==> config.mk <==
export PLATFORM = asap7
export DESIGN_NAME = ram_arbiter
export DESIGN_NICKNAME = d
export VERILOG_FILES = /design/src/rtl/ram_arb_pkg.sv /design/src/rtl/ram_arb_pick.sv /design/src/rtl/ram_arbiter.sv
export SDC_FILE = /design/constraint.sdc
export NUM_CORES = 1
export LEC_CHECK = 0
export BUFFER_PORTS_ARGS = -buffer_cell BUFx2_ASAP7_75t_R
export CORE_MARGIN = 1.2
export CORE_UTILIZATION = 53
export CORNER = TC
export DETAILED_ROUTE_END_ITERATION = 16
export PLACE_DENSITY = 0.83
export SLEW_MARGIN = 20
export SYNTH_ARGS = -nofsm -noshare
export SYNTH_HDL_FRONTEND = slang
export SYNTH_HIERARCHICAL = 1
export SYNTH_MINIMUM_KEEP_SIZE = 0
export SYNTH_SLANG_ARGS = --single-unit
==> constraint.sdc <==
# times in ps, capacitances in fF
create_clock -name clock -period 380 [get_ports clock]
set_clock_uncertainty 10 [all_clocks]
set_input_delay 38 -clock clock [delete_from_list [all_inputs] [get_ports clock]]
set_output_delay 38 -clock clock [all_outputs]
set_load 5 [all_outputs]
==> src/rtl/ram_arb_pkg.sv <==
// Shared types for the RAM arbiter: access FSM states and access owner.
package ram_arb_pkg;

    typedef enum logic [1:0] {
        A_IDLE,
        A_ADDR,
        A_ACCESS,
        A_DONE
    } arb_state_t;

    typedef enum logic {
        OWN_CPU,
        OWN_DSP
    } owner_t;

endpackage

==> src/rtl/ram_arb_pick.sv <==
// Combinational winner select between CPU and display requests.
// ARB_ROUND_ROBIN_EN selects round-robin tie-break, otherwise CPU priority.
module ram_arb_pick
    import ram_arb_pkg::*;
(
    input  logic   cpu_req,
    input  logic   dsp_req,
    input  owner_t last_owner,
    output logic   valid,
    output owner_t winner
);

`ifdef ARB_ROUND_ROBIN_EN
    always_comb begin
        valid  = cpu_req | dsp_req;
        winner = OWN_CPU;
        // on a tie, whoever did not own the previous access goes next
        if (dsp_req && (!cpu_req || last_owner == OWN_CPU)) begin
            winner = OWN_DSP;
        end
    end
`else
    logic unused_last_owner;

    assign unused_last_owner = (last_owner == OWN_DSP);

    always_comb begin
        valid  = cpu_req | dsp_req;
        winner = OWN_CPU;
        if (dsp_req && !cpu_req) begin
            winner = OWN_DSP;
        end
    end
`endif

endmodule

==> src/rtl/ram_arbiter.sv <==
// Two-port arbiter for the external RAM: CPU sequencer and display refresh.
// Build with ARB_ROUND_ROBIN_EN for round-robin ties; default is CPU priority.
module ram_arbiter
    import ram_arb_pkg::*;
#(
    parameter int WORD_W = 8,
    parameter int ADDR_W = 8
) (
    input  logic              clock,
    input  logic              n_reset,
    input  logic              cpu_req,
    input  logic              cpu_we,
    input  logic [ADDR_W-1:0] cpu_addr,
    input  logic [WORD_W-1:0] cpu_wdata,
    output logic              cpu_gnt,
    output logic              cpu_done,
    input  logic              dsp_req,
    input  logic [ADDR_W-1:0] dsp_addr,
    output logic              dsp_gnt,
    output logic              dsp_done,
    output logic [WORD_W-1:0] rdata,
    output logic [ADDR_W-1:0] ram_addr,
    output logic [WORD_W-1:0] ram_wdata,
    input  logic [WORD_W-1:0] ram_rdata,
    output logic              RAM_NCE,
    output logic              RAM_NOE,
    output logic              RAM_NWE,
    output logic              RAM_ADDRCP
);

    arb_state_t state;
    owner_t     owner;
    owner_t     last_owner;
    logic       we;
    logic       pick_valid;
    owner_t     pick_winner;

    ram_arb_pick u_pick (
        .cpu_req    (cpu_req),
        .dsp_req    (dsp_req),
        .last_owner (last_owner),
        .valid      (pick_valid),
        .winner     (pick_winner)
    );

    always_ff @(posedge clock or negedge n_reset) begin
        if (!n_reset) begin
            state      <= A_IDLE;
            owner      <= OWN_CPU;
            last_owner <= OWN_DSP;
            we         <= 1'b0;
            ram_addr   <= '0;
            ram_wdata  <= '0;
            rdata      <= '0;
        end else begin
            unique case (state)
                // A_DONE re-arbitrates so back-to-back accesses take 3 cycles
                A_IDLE, A_DONE: begin
                    if (pick_valid) begin
                        state      <= A_ADDR;
                        owner      <= pick_winner;
                        last_owner <= pick_winner;
                        if (pick_winner == OWN_CPU) begin
                            ram_addr  <= cpu_addr;
                            ram_wdata <= cpu_wdata;
                            we        <= cpu_we;
                        end else begin
                            ram_addr <= dsp_addr;
                            we       <= 1'b0;
                        end
                    end else begin
                        state <= A_IDLE;
                    end
                end
                A_ADDR: begin
                    state <= A_ACCESS;
                end
                A_ACCESS: begin
                    state <= A_DONE;
                    if (!we) begin
                        rdata <= ram_rdata;
                    end
                end
            endcase
        end
    end

    always_comb begin
        RAM_ADDRCP = (state != A_ADDR);
        RAM_NCE    = (state != A_ACCESS);
        RAM_NOE    = !((state == A_ACCESS) && !we);
        RAM_NWE    = !((state == A_ACCESS) && we);
        cpu_gnt    = (state == A_ADDR) && (owner == OWN_CPU);
        dsp_gnt    = (state == A_ADDR) && (owner == OWN_DSP);
        cpu_done   = (state == A_DONE) && (owner == OWN_CPU);
        dsp_done   = (state == A_DONE) && (owner == OWN_DSP);
    end

endmodule

==> asap7_excerpts/config.mk <==
# From asap7/config.mk (excerpt)
# A value set with ?= is a default, which the design's own settings replace.
export DONT_USE_CELLS          = *x1p*_ASAP7* *xp*_ASAP7*
export DONT_USE_CELLS          += SDF* ICG*
export IO_PLACER_H             ?= M4
export IO_PLACER_V             ?= M5
export MIN_ROUTING_LAYER       ?= M2
export MIN_CLK_ROUTING_LAYER   ?= M4
export MAX_ROUTING_LAYER       ?= M7
==> asap7_excerpts/tech.lef <==
# From asap7/lef/asap7_tech_1x_201209.lef (excerpt)
LAYER M2
  TYPE ROUTING ;
  DIRECTION HORIZONTAL ;
  WIDTH 0.018 ;
  PITCH 0.045 0.036 ;
END M2
LAYER M3
  TYPE ROUTING ;
  DIRECTION VERTICAL ;
  PITCH 0.036 ;
  WIDTH 0.018 ;
END M3
LAYER M4
  TYPE ROUTING ;
  DIRECTION HORIZONTAL ;
  PITCH 0.048 ;
  WIDTH 0.024 ;
END M4
LAYER M5
  TYPE ROUTING ;
  DIRECTION VERTICAL ;
  PITCH 0.048 ;
  WIDTH 0.024 ;
END M5
LAYER M6
  TYPE ROUTING ;
  DIRECTION HORIZONTAL ;
  PITCH 0.064 ;
  WIDTH 0.032 ;
END M6
LAYER M7
  TYPE ROUTING ;
  DIRECTION VERTICAL ;
  PITCH 0.064 ;
  WIDTH 0.032 ;
  TYPE ROUTING ;
  DIRECTION VERTICAL ;
END M7
# From asap7/lef/asap7sc7p5t_28_R_1x_220121a.lef (excerpt)
SITE asap7sc7p5t
  CLASS CORE ;
  SIZE 0.054 BY 0.270 ;
END asap7sc7p5t
==> asap7_excerpts/setRC.tcl <==
# From asap7/setRC.tcl (excerpt)
# Resistance in kohm and capacitance in fF, per um of wire. Final timing uses extracted values instead.
set_layer_rc -layer M2 -resistance 4.62311E-02 -capacitance 1.84542E-01
set_layer_rc -layer M3 -resistance 3.63251E-02 -capacitance 1.53955E-01
set_layer_rc -layer M4 -resistance 2.03083E-02 -capacitance 1.89434E-01
set_layer_rc -layer M5 -resistance 1.93005E-02 -capacitance 1.71593E-01
set_layer_rc -layer M6 -resistance 1.18619E-02 -capacitance 1.76146E-01
set_layer_rc -layer M7 -resistance 1.25311E-02 -capacitance 1.47030E-01
set_wire_rc -signal -resistance 3.23151E-02 -capacitance 1.73323E-01
set_wire_rc -clock -resistance 5.13971E-02 -capacitance 1.44549E-01
==> asap7_excerpts/cells.lib <==
/* Excerpt of the cell library that the flow read, with its values unchanged. It holds, for a
   selection of cell families, the type with the most instances after synthesis of the first run. It
   also covers part of the worst setup path after layout of the first run. Some of that path's arcs
   have their delay table, with only the index points near the path's slews and loads. Further
   tables are examples, with their first few index points only. Units and nominal conditions, the
   same in each file, are given once. Other cells, attributes and tables are omitted. */
/* asap7/lib/NLDM/asap7sc7p5t_AO_RVT_TT_nldm_211120.lib.gz */
library (asap7sc7p5t_AO_RVT_TT_nldm_211120) {
  delay_model : table_lookup;
  capacitive_load_unit (1,ff);
  leakage_power_unit : "1pW";
  time_unit : "1ps";
  voltage_unit : "1V";
  input_threshold_pct_fall : 50;
  input_threshold_pct_rise : 50;
  nom_temperature : 25;
  nom_voltage : 0.7;
  output_threshold_pct_fall : 50;
  output_threshold_pct_rise : 50;
  slew_lower_threshold_pct_fall : 10;
  slew_lower_threshold_pct_rise : 10;
  slew_upper_threshold_pct_fall : 90;
  slew_upper_threshold_pct_rise : 90;
  operating_conditions (PVT_0P7V_25C) {
    process : 1;
    temperature : 25;
    voltage : 0.7;
  }
  power_lut_template (power_template_7x7_x1) {
    variable_1 : input_transition_time;
    variable_2 : total_output_net_capacitance;
  }
  cell (AO21x1_ASAP7_75t_R) {
    area : 0.08748;
    leakage_power () {
      value : 121.333;
    }
    pin (Y) {
      direction : output;
      function : "(A1 * A2) + (B)";
      max_capacitance : 46.08;
      internal_power () {
        related_pin : "B";
        when : "(!A1 * !A2)";
        rise_power (power_template_7x7_x1) {
          index_1 ("5, 10");
          index_2 ("0.72, 1.44, 2.88");
          values ( \
            "0.101072, 0.105126, 0.108445", \
            "0.096912, 0.100737, 0.104178" \
          );
        }
      }
    }
    pin (A1) {
      direction : input;
      capacitance : 0.556025;
    }
    pin (A2) {
      direction : input;
      capacitance : 0.57002;
    }
    pin (B) {
      direction : input;
      capacitance : 0.570737;
    }
  }
}
/* asap7/lib/NLDM/asap7sc7p5t_INVBUF_RVT_TT_nldm_220122.lib.gz */
library (asap7sc7p5t_INVBUF_RVT_TT_nldm_211120) {
  lu_table_template (delay_template_7x7_x1) {
    variable_1 : input_net_transition;
    variable_2 : total_output_net_capacitance;
  }
  cell (BUFx2_ASAP7_75t_R) {
    area : 0.0729;
    pin (Y) {
      direction : output;
      function : "A";
      max_capacitance : 92.16;
      timing () {
        related_pin : "A";
        timing_sense : positive_unate;
        timing_type : combinational;
        cell_fall (delay_template_7x7_x1) {
          index_1 ("20, 40, 80");
          index_2 ("1.44, 2.88, 5.76, 11.52");
          values ( \
            "23.8343, 26.8191, 32.0155, 41.7962", \
            "30.2713, 33.4216, 38.7057, 48.4234", \
            "39.1506, 42.5447, 48.1008, 57.9234" \
          );
        }
      }
    }
    pin (A) {
      direction : input;
      capacitance : 0.534279;
    }
  }
  cell (BUFx3_ASAP7_75t_R) {
    area : 0.08748;
    pin (Y) {
      direction : output;
      function : "A";
      max_capacitance : 92.16;
      timing () {
        related_pin : "A";
        timing_sense : positive_unate;
        timing_type : combinational;
        cell_rise (delay_template_7x7_x1) {
          index_1 ("20, 40");
          index_2 ("5.76, 11.52");
          values ( \
            "26.961, 34.7612", \
            "32.3295, 40.228" \
          );
        }
      }
    }
    pin (A) {
      direction : input;
      capacitance : 0.62959;
    }
  }
  cell (INVx1_ASAP7_75t_R) {
    area : 0.04374;
    leakage_power () {
      value : 51.1588;
    }
    pin (Y) {
      direction : output;
      function : "!A";
      max_capacitance : 46.08;
      timing () {
        related_pin : "A";
        timing_sense : negative_unate;
        timing_type : combinational;
        cell_fall (delay_template_7x7_x1) {
          index_1 ("20, 40");
          index_2 ("1.44, 2.88, 5.76");
          values ( \
            "13.3743, 18.4017, 27.697", \
            "17.8226, 24.5832, 35.049" \
          );
        }
      }
    }
    pin (A) {
      direction : input;
      capacitance : 0.619928;
    }
  }
}
/* asap7/lib/NLDM/asap7sc7p5t_SEQ_RVT_TT_nldm_220123.lib */
library (asap7sc7p5t_SEQ_RVT_TT_nldm_220123) {
  lu_table_template (delay_template_7x7) {
    variable_1 : input_net_transition;
    variable_2 : total_output_net_capacitance;
  }
  power_lut_template (passive_power_template_7x1) {
    variable_1 : input_transition_time;
  }
  cell (DFFASRHQNx1_ASAP7_75t_R) {
    area : 0.37908;
    leakage_power () {
      value : 288.555;
    }
    pin (QN) {
      direction : output;
      function : "IQN";
      max_capacitance : 46.08;
      timing () {
        related_pin : "CLK";
        timing_sense : non_unate;
        timing_type : rising_edge;
        cell_rise (delay_template_7x7) {
          index_1 ("40, 80");
          index_2 ("1.44, 2.88");
          values ( \
            "67.1315, 75.668", \
            "75.034, 83.5705" \
          );
        }
      }
    }
    pin (CLK) {
      direction : input;
      capacitance : 0.462899;
      internal_power () {
        when : "(!D * !RESETN * !SETN * !QN)";
        rise_power (passive_power_template_7x1) {
          index_1 ("5, 10");
          values ( \
            "0.267014, 0.264108" \
          );
        }
      }
    }
    pin (D) {
      direction : input;
      capacitance : 0.561679;
    }
    pin (RESETN) {
      direction : input;
      capacitance : 0.73979;
    }
    pin (SETN) {
      direction : input;
      capacitance : 1.07945;
    }
    ff (IQN,IQNN) {
      clear : "!SETN";
      clocked_on : "CLK";
      next_state : "!D";
      preset : "!RESETN";
    }
  }
}
/* asap7/lib/NLDM/asap7sc7p5t_SIMPLE_RVT_TT_nldm_211120.lib.gz */
library (asap7sc7p5t_SIMPLE_RVT_TT_nldm_211120) {
  lu_table_template (delay_template_7x7_x1) {
    variable_1 : input_net_transition;
    variable_2 : total_output_net_capacitance;
  }
  cell (OR3x1_ASAP7_75t_R) {
    area : 0.08748;
    pin (Y) {
      direction : output;
      function : "(A) + (B) + (C)";
      max_capacitance : 46.08;
      timing () {
        related_pin : "A";
        timing_sense : positive_unate;
        timing_type : combinational;
        cell_fall (delay_template_7x7_x1) {
          index_1 ("20, 40");
          index_2 ("5.76, 11.52");
          values ( \
            "49.4658, 68.614", \
            "55.0552, 74.2353" \
          );
        }
      }
    }
    pin (A) {
      direction : input;
      capacitance : 0.591509;
    }
    pin (B) {
      direction : input;
      capacitance : 0.553062;
    }
    pin (C) {
      direction : input;
      capacitance : 0.553348;
    }
  }
}
==> After elaboration in Yosys (flattened, before gate mapping) <==
Index checks and enable logic that the tools add are counted.
{ "classes": {"bitwise": 4, "n_reduce_logical": 16, "n_eq_ne": 5, "n_mux": 5} }
{ "ops": {"columns": ["op", "n"], "rows": [
  ["2-to-1 mux 8 bit", 1],
  ["logical AND 1 bit", 7],
  ["one-hot mux 2 bit (3 select lines)", 1],
  ["equality test 2 bit (second input constant)", 2],
  ["logical NOT 1 bit", 4],
  ["AND reduction 2 bit", 2],
  ["2-to-1 mux 1 bit", 3],
  ["inverter 1 bit", 3],
  ["AND reduction 3 bit", 1],
  ["equality test 2 x 1 -> 1 bit (second input constant)", 1],
  ["logical NOT 2 bit", 1],
  ["inequality test 2 x 1 -> 1 bit (second input constant)", 1],
  ["inequality test 2 bit (second input constant)", 1],
  ["OR reduction 2 bit", 1],
  ["bitwise OR 1 bit", 1]
]} }
{ "word_totals": {"output_inout_bits": 32, "word_cells": 36, "input_bits": 37, "register_bits": 28} }

==> Depth between registers and ports, before layout <==
Gate-level depths: netlist of the first run.
{ "depth": {"ltp_word": 5, "mapped_depth": 6, "mapped_depth_nobuf": 5} }

==> Hierarchy <==
Netlist of the first run, hierarchy kept.
{ "modules_own_cells": {"columns": ["mod", "seq_area_each_um2", "cells_each", "instances", "area_each_um2"], "rows": [
  ["ram_arbiter", 10.993, 153, 1, 21.010],
  ["ram_arb_pick", 0.000, 3, 1, 0.379]
]} }

==> Worst setup path before layout of the first run <==
Ideal clock, no wire load.
{ "synth_path": {"kind": "flip-flop to flip-flop", "from": "register state[1]", "to": "register ram_wdata[6]", "setup_slack_ps": 146.9, "t_required_ps": 351.1, "path_stages_with_launch": 6, "n_path_buf": 2, "t_arrival_ps": 204.3, "setup_time_ps": 18.9, "path_cell_list": "DFFASRHQNx1 -> BUFx6f -> XNOR2x2 -> BUFx2 -> AND4x1 -> AO21x2"} }
{ "synth_between": {"elab_chain_len": 3, "word_cells_on_any_way": 4} }
{ "synth_rtl": {"columns": ["element", "line", "source"], "rows": [
  ["from (decl)", "ram_arbiter.sv:31", "arb_state_t state;"],
  ["from (signal assigned)", "ram_arbiter.sv:48", "state <= A_IDLE;"],
  ["from (signal assigned)", "ram_arbiter.sv:60", "state <= A_ADDR;"],
  ["from (signal assigned)", "ram_arbiter.sv:72", "state <= A_IDLE;"],
  ["equality test 2 bit / logical NOT 2 bit (equally long branches)", "ram_arbiter.sv:56", "unique case (state)"],
  ["OR reduction 2 bit *", null, null],
  ["AND reduction 3 bit (no source line) *", null, null],
  ["to (signal assigned)", "ram_arbiter.sv:65", "ram_wdata <= cpu_wdata;"],
  ["to (decl)", "ram_arbiter.sv:23", "output logic [WORD_W-1:0] ram_wdata,"]
]} }
Mark *: on every way between the ends. The rest lies on a longest branch, timed or not.
A chain may end at the register's enable or synchronous reset.

==> Worst setup path in the final report of the first run <==
{ "layout_path": {"from": "register state[0]", "to": "output RAM_NOE"} }
{ "layout_between": {"elab_chain_len": 3} }
{ "layout_rtl": {"columns": ["element", "line", "source"], "rows": [
  ["equality test 2 bit", "ram_arbiter.sv:91", "RAM_NOE = !((state == A_ACCESS) && !we);"],
  ["logical AND 1 bit", "ram_arbiter.sv:91", null],
  ["logical NOT 1 bit", "ram_arbiter.sv:91", null],
  ["to (decl)", "ram_arbiter.sv:26", "output logic RAM_NOE,"]
]} }
Every way passes these cells.

==> Cells and area after synthesis of the first run, for the excerpt's cell types <==
{ "synth_cell_usage": {"columns": ["cell", "n", "area_um2"], "rows": [
  ["INVx1", 32, 1.400],
  ["DFFASRHQNx1", 29, 10.993],
  ["AO21x1", 23, 2.012],
  ["BUFx2", 8, 0.583],
  ["OR3x1", 3, 0.262],
  ["BUFx3", 1, 0.087],
  ["types not in the excerpt (18)", 60, 6.051],
  ["total", 156, 21.389]
]} }

==> Slew, load and delay along the final worst setup path of the first run <==
Extracted parasitics: loads include the wires, and delays are computed at the effective capacitance, not at the whole load.
{ "layout_launch": {"kind": "flip-flop to output port", "launch_clk_at_ps": 49.7} }
{ "layout_arcs": {"columns": ["cell", "pins", "edge_in_out", "wire_delay_in_ps", "input_transition_ps", "fanout", "load_fF", "cell_delay_ps"], "rows": [
  ["DFFASRHQNx1", "CLK -> QN", "rise -> rise", 0.0, 43.5, 2, 1.63, 68.9],
  ["BUFx3", "A -> Y", "rise -> rise", 0.0, 28.1, 11, 8.05, 31.6],
  ["INVx1", "A -> Y", "rise -> fall", 0.8, 29.4, 5, 3.58, 23.6],
  ["OR3x1", "A -> Y", "fall -> fall", 0.2, 30.6, 9, 6.50, 54.6],
  ["BUFx2", "A -> Y", "fall -> fall", 0.6, 52.7, 1, 5.21, 40.4]
]} }
{ "layout_path_end": {"t_arrival_ps": 271.0, "t_required_ps": 332.0, "setup_slack_ps": 61.0} }

==> results of run 1 <==
-- final cells by class --
cell class                      instances  area, um2  area share [%]
Inverter                               33       1.49            5.33
Multi-Input combinational cell         81       7.89            28.3
Tap cell                               44       1.28            4.60
Clock buffer                            3      0.219           0.784
Sequential cell                        28       10.6            38.0
Tie cell                               28       1.22            4.39
Timing Repair Buffer                   71       5.19            18.6
-- power by group through the flow --
stage | registers [mW] | clock network, mW | logic [mW]
4_1_cts | 0.176 | 0.0324 | 0.352
6_report | 0.176 | 0.0322 | 0.350
2_1_floorplan | 0.172 | 0 | 0.288
3_5_place_dp | 0.180 | 0 | 0.351
5_1_grt | 0.179 | 0.0339 | 0.367
3_3_place_gp | 0.179 | 0 | 0.349
-- repair_timing --
item	in CTS	in global routing
hold buffers	2	0
endpoints found under the hold margin	29	0
endpoints found under the setup margin	0	0
-- worst max-delay path, cell delays in order, from the launching register on --
cell and delay [ps]:
DFFASRHQNx1 69, BUFx3 32, INVx1 24, OR3x1 55, BUFx2 40
-- through the flow --
step           cell area [um2]  setup WS (ps)  utilization (%)  std cells
2_1_floorplan             22.0            147                -        180
3_3_place_gp              27.5            110             74.7        283
3_5_place_dp              27.5            107             74.7        283
4_1_cts                   27.9           60.1             75.7        288
5_1_grt                   27.9           51.0             75.7        288
6_report                  27.9           61.0             75.7        288
-- routing by layer --
layer  vias to the layer above  wire length [um]
M1                         651                 -
M2                         882               160
M3                         135               222
M4                          39                47
M5                           0                32
M6                           0                 0
M7                           -                 0
-- how the worst min path moves through the flow --
| stage | to | slack, ps | start | cells past startpoint |
|---|---|---|---|---|
| finish | rdata[2] | 2 | ram_rdata[2] | 3 |
| global route | rdata[2] | 1 | ram_rdata[2] | 3 |
| CTS | rdata[2] | 2 | ram_rdata[2] | 3 |
| detailed placement | rdata[3] | 49 | rdata[3] | 1 |
| global placement | rdata[3] | 48 | rdata[3] | 1 |
| floorplan | owner | 7 | n_reset | 0 |
-- state kept, by name, indices dropped and copies added, names as in the netlist --
signal     cells
ram_addr       8
ram_wdata      8
rdata          8
state          2
owner          1
we             1
-- layout by cell type, fill, tap and decap left out, types with 2 or more instances in the layout --
| cell | instances |
|---|---|
| DFFASRHQNx1 | 28 |
| INVx1 | 31 |
| AND2x2 | 8 |
| AND3x1 | 3 |
| BUFx2 | 73 |
| AO21x1 | 23 |
| OR3x1 | 3 |
| AO21x2 | 7 |
| OA21x2 | 9 |
| TIEHIx1 | 28 |
| NAND2x1 | 4 |
| AND4x1 | 15 |
| AOI21x1 | 2 |
==> impl_metrics.toml, run 1 <==
[run_status]
status = "complete, no violations"

[sta]
max_freq_mhz = 3130
fin_crit_ps = 319
finalSetupTns_ps = 0
tightest_slew_ps = 124
period_share_pct = 83.9
whs_ps = 2.45
rsz0062_at_grt = "no"
finalSetupViolCount = 0
slew_violations = 0
hold_viol = 0
relSlewSlack_pct = 61.1

[synthesis]
synth.cell_area_um2 = 20.8
postSynthCellCount = 153
avgSynthCellArea_um2 = 0.136
ys.warnings.count = 33

[pwr]
power_density_nw_per_um2 = 20000
swShare_pct = 45.7
internal_power_mw = 0.303
p_total_mw = 0.558
pwr-share-comb_pct = 62.7
peakVddDrop_uv = 6860
power.share.clock_pct = 5.8
p_leak_nw = 18.2
power.switching_mw = 0.255
seq_power_share_pct = 31.5

[placement]
io_buffers = 68
place_congestion = 0.529
place_hpwl_um = 371

[final_layout]
layout-drive-gt1-share_pct = 42.6
num_antenna_cells = 0
nets = 283
syn2layout_area_growth_pct = 33.8
final.fill_count = 229

[route]
drt-pass1-iter-count = 2
ant_nets = 0
drt_iter0_markers = 20
drcViolationCount = 0
vias = 1707
post_drt_wl_per_cell_um = 1.61
drt_wl_total_um = 463
viasPerCell = 5.93

[global_route]
top_usage_layer = "M2"
use_m2_pct = 15.8
use_m4_pct = 2.15
grt_overflow = 0
grt_first_pass_wirelength_um = 746
grt_start_max_net_pins = 29
grt_pass1_vias = 1643
grt_use_total_pct = 7.64
use_m3_pct = 15.6

[floorplanning]
fp.dieW_um = 8.67
initial_core_util_pct = 56.5
die_height_um = 8.67
row_count = 22
ioPinCount = 69
dieArea_um2 = 75.2
core_area_um2 = 36.9

[critical_path]
cp.arrival_ps = 271
crit-reg2reg-launch = "state[1]"
cp-end-kind = "output port"
startpoint_type = "flip-flop"
crit_start = "state[0]"
r2r_end = "we"
ff2ff_setup_slack_ps = 100
worstRegToRegCells = 3
cp.required_ps = 332
crit_type = "reg -> out"
endpoint = "RAM_NOE"
crit_fanout = 11

[clock_tree]
h-tree-depth = 1
cts_num_sinks = 28
clkSlewWorstSetupHoldPaths_ps = 44
cts_inserted_buffers = 3
cts_tree = "built"
post-cts-setup-buffers = 0
clk_latency_ps = 50
cts_root_buf = "BUFx2"
cts_resized = 0
cts_buffer_depth = 2

[hold_path]
hold_path.class = "in -> reg"

[job]
maxCapViolations = 0
No activity file was read; power rests on OpenSTA's default activity.
==> run 2, diff against run 1 <==
Settings changed: CORE_UTILIZATION 53 to 44, PLACE_DENSITY 0.83 to 0.74.
Clock period 380 ps to 278 ps, I/O delays scaled along.
==> impl_metrics.toml, run 2 (synthesized netlist as in run 1, its figures left out) <==
[floorplanning]
row_count = 24
ioPinCount = 69
die_height_um = 9.28
core_area_um2 = 44.1
fp.dieW_um = 9.28
initial_core_util_pct = 47.3
dieArea_um2 = 86.2

[final_layout]
nets = 315
syn2layout_area_growth_pct = 47.5
final_common_cell = "BUFx2"
top_regs = "ram_addr: 8 flops, ram_wdata: 8 flops, rdata: 8 flops"
final.fill_count = 271
layout_common_cells = "97 x BUFx2, 29 x INVx1, 28 x DFFASRHQNx1, 28 x TIEHIx1, 23 x AO21x1"
num_antenna_cells = 0
post-route-util_pct = 69.7
layout-drive-gt1-share_pct = 50.2

[sta]
hold_viol = 0
finalSetupTns_ps = 0
tightest_slew_ps = 122
relSlewSlack_pct = 61.7
period_share_pct = 97.2
max_freq_mhz = 3700
rsz0062_at_grt = "no"
setup_slack_ps = 7.79
fin_crit_ps = 270
slew_violations = 0
finalSetupViolCount = 0
whs_ps = 1.78

[job]
maxCapViolations = 0

[placement]
place_ws_ps = 38.6
place_hpwl_um = 368
place_congestion = 0.528
io_buffers = 68

[route]
viasPerCell = 5.49
post_drt_wl_per_cell_um = 1.50
drcViolationCount = 0
ant_nets = 0
vias = 1784
drt-pass1-iter-count = 3
drt_iter0_markers = 41
drt_wl_total_um = 487

[global_route]
grt_overflow = 0
grt_use_total_pct = 7.13
grt_pass1_vias = 1761
grt_first_pass_wirelength_um = 803
grt_start_max_net_pins = 29

[critical_path]
crit_start = "state[0]"
r2r_end = "we"
crit-reg2reg-launch = "state[0]"
cp-end-kind = "output port"
max_stage_delay_ps = 73
ff2ff_setup_slack_ps = 11
crit_fanout = 11
cp.required_ps = 240
cp_cell_sequence = "BUFx6f > INVx2 > OR3x1 > BUFx2"
startpoint_type = "flip-flop"
cp.arrival_ps = 232
crit_type = "reg -> out"
worstRegToRegCells = 4
cp_slowest_cell = "DFFASRHQNx1"

[hold_path]
min_path_cells = 4
hp-start = "ram_rdata[3]"
hold_path.class = "in -> reg"
min_to = "rdata[3]"

[pwr]
p_leak_nw = 21.2
power_density_nw_per_um2 = 26500
peakVddDrop_uv = 5340
p_total_mw = 0.813

[clock_tree]
cts_inserted_buffers = 3
clk_latency_ps = 53
cts_buffer_depth = 2
cts_num_sinks = 28
clkSlewWorstSetupHoldPaths_ps = 47
cts_tree = "built"
h-tree-depth = 1
cts_root_buf = "BUFx2"

[run_status]
status = "complete, no violations"
## run 2: changes by cell type in the layout (fill, tap and decap cells not counted)
cell and change:
BUFx3 +7, BUFx2 +24, INVx3 +1, INVx2 +1, BUFx8 +1, BUFx6f +1, INVx1 -2
## run 2: report_power, final
| part | switching, mW | leakage (nW) | total [mW] | internal, mW |
|---|---|---|---|---|
| sequential | 0.0234 | 4.96 | 0.234 | 0.210 |
| combinational | 0.301 | 15.8 | 0.522 | 0.220 |
| clock | 0.0348 | 0.443 | 0.0581 | 0.0233 |
## run 2: per-layer routing
metal,track usage [%],wire length [um],vias to the layer above
M7,0,0,-
M6,0,0,0
M5,3.61,32,0
M4,3.38,57,30
M3,13.4,217,107
M2,14.7,180,931
M1,-,-,716
## run 2: worst max path at each step
stage               slack [ps]           end  depth (start not counted)
CTS                          6       RAM_NOE                          4
global route               0.2       dsp_gnt                          5
detailed placement          39            we                          3
global placement            43            we                          3
finish                       8       RAM_NOE                          4
floorplan                   45  ram_wdata[6]                          5
## run 2: cell type report
cell class	instances	area [um2]	area share (%)
multi-input combinational	81	7.89	25.7
tap	48	1.40	4.55
clock buffer	4	0.394	1.28
tie	28	1.22	3.98
inverter	33	1.53	4.98
sequential	28	10.6	34.5
timing repair buffer	103	7.70	25.0
## run 2: metrics by stage
step | instances | area [um2]
3_3_place_gp | 291 | 28.0
5_1_grt | 325 | 30.7
3_5_place_dp | 291 | 28.0
6_report | 325 | 30.7
2_1_floorplan | 180 | 22.0
4_1_cts | 321 | 30.4
## run 2: worst max-delay path: cells and delay by family, from the launching register on
family,cells,cell delay [ps]
flip-flops,1,73
AND/OR/NAND/NOR,1,33
buffers and inverters,3,72
## run 2: timing repair
action	in CTS	in global routing
setup endpoints to repair	6	3
hold buffers	26	0
cloned	0	0
gates resized for setup	3	1
setup buffers	0	4
endpoints found under the hold margin	51	0
==> run 3, diff against run 2 <==
Settings changed: ABC_AREA from default to 1, CORE_UTILIZATION 44 to 46, PLACE_DENSITY 0.74 to 0.75.
==> impl_metrics.toml, run 3 <==
[global_route]
grt_overflow = 0
grt_start_max_net_pins = 29
grt_pass1_vias = 1913
grt_use_total_pct = 6.79
grt_first_pass_wirelength_um = 847

[sta]
period_share_pct = 94.9
max_freq_mhz = 3790
finalSetupTns_ps = 0
relSlewSlack_pct = 60.9
whs_ps = 6.26
fin_crit_ps = 264
slew_violations = 0
rsz0062_at_grt = "no"
finalSetupViolCount = 0
tightest_slew_ps = 125
hold_viol = 0

[route]
drt-pass1-iter-count = 2
post_drt_wl_per_cell_um = 1.37
viasPerCell = 5.15
vias = 1931
drt_iter0_markers = 21
drcViolationCount = 0
ant_nets = 0
drt_wl_total_um = 512

[synthesis]
synth.cell_area_um2 = 24.6
postSynthCellCount = 161
avgSynthCellArea_um2 = 0.153
ys.warnings.count = 33

[final_layout]
post-route-util_pct = 72.8
stdcell_area_um2 = 37.0
num_antenna_cells = 0
final_common_cell = "BUFx2"
final.fill_count = 264
layout_common_cells = "131 x BUFx2, 29 x INVx1, 28 x DFFASRHQNx1, 28 x TIEHIx1, 18 x OAI21x1"
syn2layout_area_growth_pct = 50.7
nets = 361
top_regs = "ram_addr: 8 flops, ram_wdata: 8 flops, rdata: 8 flops"
layout-drive-gt1-share_pct = 55.1
seq_area_um2 = 10.6
multi_input_area_um2 = 11.4

[placement]
io_buffers = 68
place_hpwl_um = 367
place_congestion = 0.526
place_area_um2 = 31.8

[floorplanning]
ioPinCount = 69
initial_core_util_pct = 48.3
die_height_um = 9.71
dieArea_um2 = 94.2
fp.dieW_um = 9.71
row_count = 26
core_area_um2 = 50.8

[pwr]
internal_power_mw = 0.440
swShare_pct = 50.1
power_density_nw_per_um2 = 23800
power.switching_mw = 0.441
seq_power_share_pct = 26.2
pwr-share-comb_pct = 67.0
p_total_mw = 0.880
p_leak_nw = 25.0
peakVddDrop_uv = 7170
power.share.clock_pct = 6.8

[critical_path]
cp.required_ps = 240
r2r_end = "ram_wdata[7]"
cp.arrival_ps = 226
cp-end-kind = "output port"
startpoint_type = "flip-flop"
crit_fanout = 4
ff2ff_setup_slack_ps = 20
worstRegToRegCells = 7
crit_type = "reg -> out"
crit-reg2reg-launch = "state[0]"

[clock_tree]
cts_buffer_depth = 2
cts_root_buf = "BUFx2"
h-tree-depth = 1
cts_inserted_buffers = 3
clk_latency_ps = 52
clkSlewWorstSetupHoldPaths_ps = 48
cts_num_sinks = 28
cts_tree = "built"

[job]
maxCapViolations = 0

[hold_path]
hold_path.class = "in -> async"

[run_status]
status = "complete, no violations"
-- run 3: changes by cell type in the layout (fill, tap and decap cells not counted), sizes merged, moves of 3 or more --
cell | previous run | this run
BUF | 107 | 142
AND4 | 15 | 0
NAND2 | 4 | 24
NOR2 | 1 | 13
AOI21 | 2 | 8
AO21 | 30 | 8
OA21 | 9 | 0
OAI21 | 0 | 18
NAND3 | 0 | 8
OR3 | 4 | 1
-- run 3: power by group through the flow --
stage / sequential, mW / combinational (mW) / clock, mW
after CTS: 0.232 / 0.587 / 0.0595
after global placement: 0.242 / 0.550 / 0
after detailed placement: 0.243 / 0.553 / 0
after floorplan: 0.239 / 0.458 / 0
after global routing: 0.234 / 0.617 / 0.0630
final: 0.231 / 0.590 / 0.0595
-- run 3: final cells by class --
cell class / count / area share (%)
Tie cell: 28 / 3.31
Inverter: 33 / 4.22
Multi-Input combinational cell: 92 / 30.9
Clock buffer: 4 / 1.06
Tap cell: 52 / 4.10
Timing Repair Buffer: 138 / 27.7
Sequential cell: 28 / 28.7
-- run 3: critical path, cell delays in order (launching register included) --
cell and delay (ps):
DFFASRHQNx1 77, BUFx3 31, NAND2x1 22, NOR2x1 13, BUFx2 30
-- run 3: per-layer routing --
layer	routed length, um	vias to the layer above	GRT usage (%)
M7	0	-	0
M6	0	0	0
M5	48	0	4.26
M4	46	47	2.31
M3	261	108	14.2
M2	156	1003	12.4
M1	-	773	-
-- run 3: worst max-delay path by stage --
stage | from | end | cells past startpoint
floorplan | state[1] | RAM_NOE | 5
detailed placement | state[1] | ram_wdata[2] | 5
finish | state[1] | dsp_gnt | 4
global placement | state[1] | ram_wdata[7] | 5
global route | state[1] | dsp_gnt | 4
CTS | state[0] | cpu_gnt | 5
-- run 3: metrics by stage --
stage / worst slack, ps / instances
6_report: 14.3 / 375
5_1_grt: 4.49 / 375
4_1_cts: 4.36 / 370
3_5_place_dp: 31.5 / 306
3_3_place_gp: 35.0 / 306
2_1_floorplan: 27.9 / 188
-- run 3: repair_timing --
item                                   in CTS  in global routing
endpoints found under the hold margin      53                  4
gates resized for setup                     0                  0
setup endpoints to repair                   3                  3
setup buffers                               4                  1
hold buffers                               56                  4
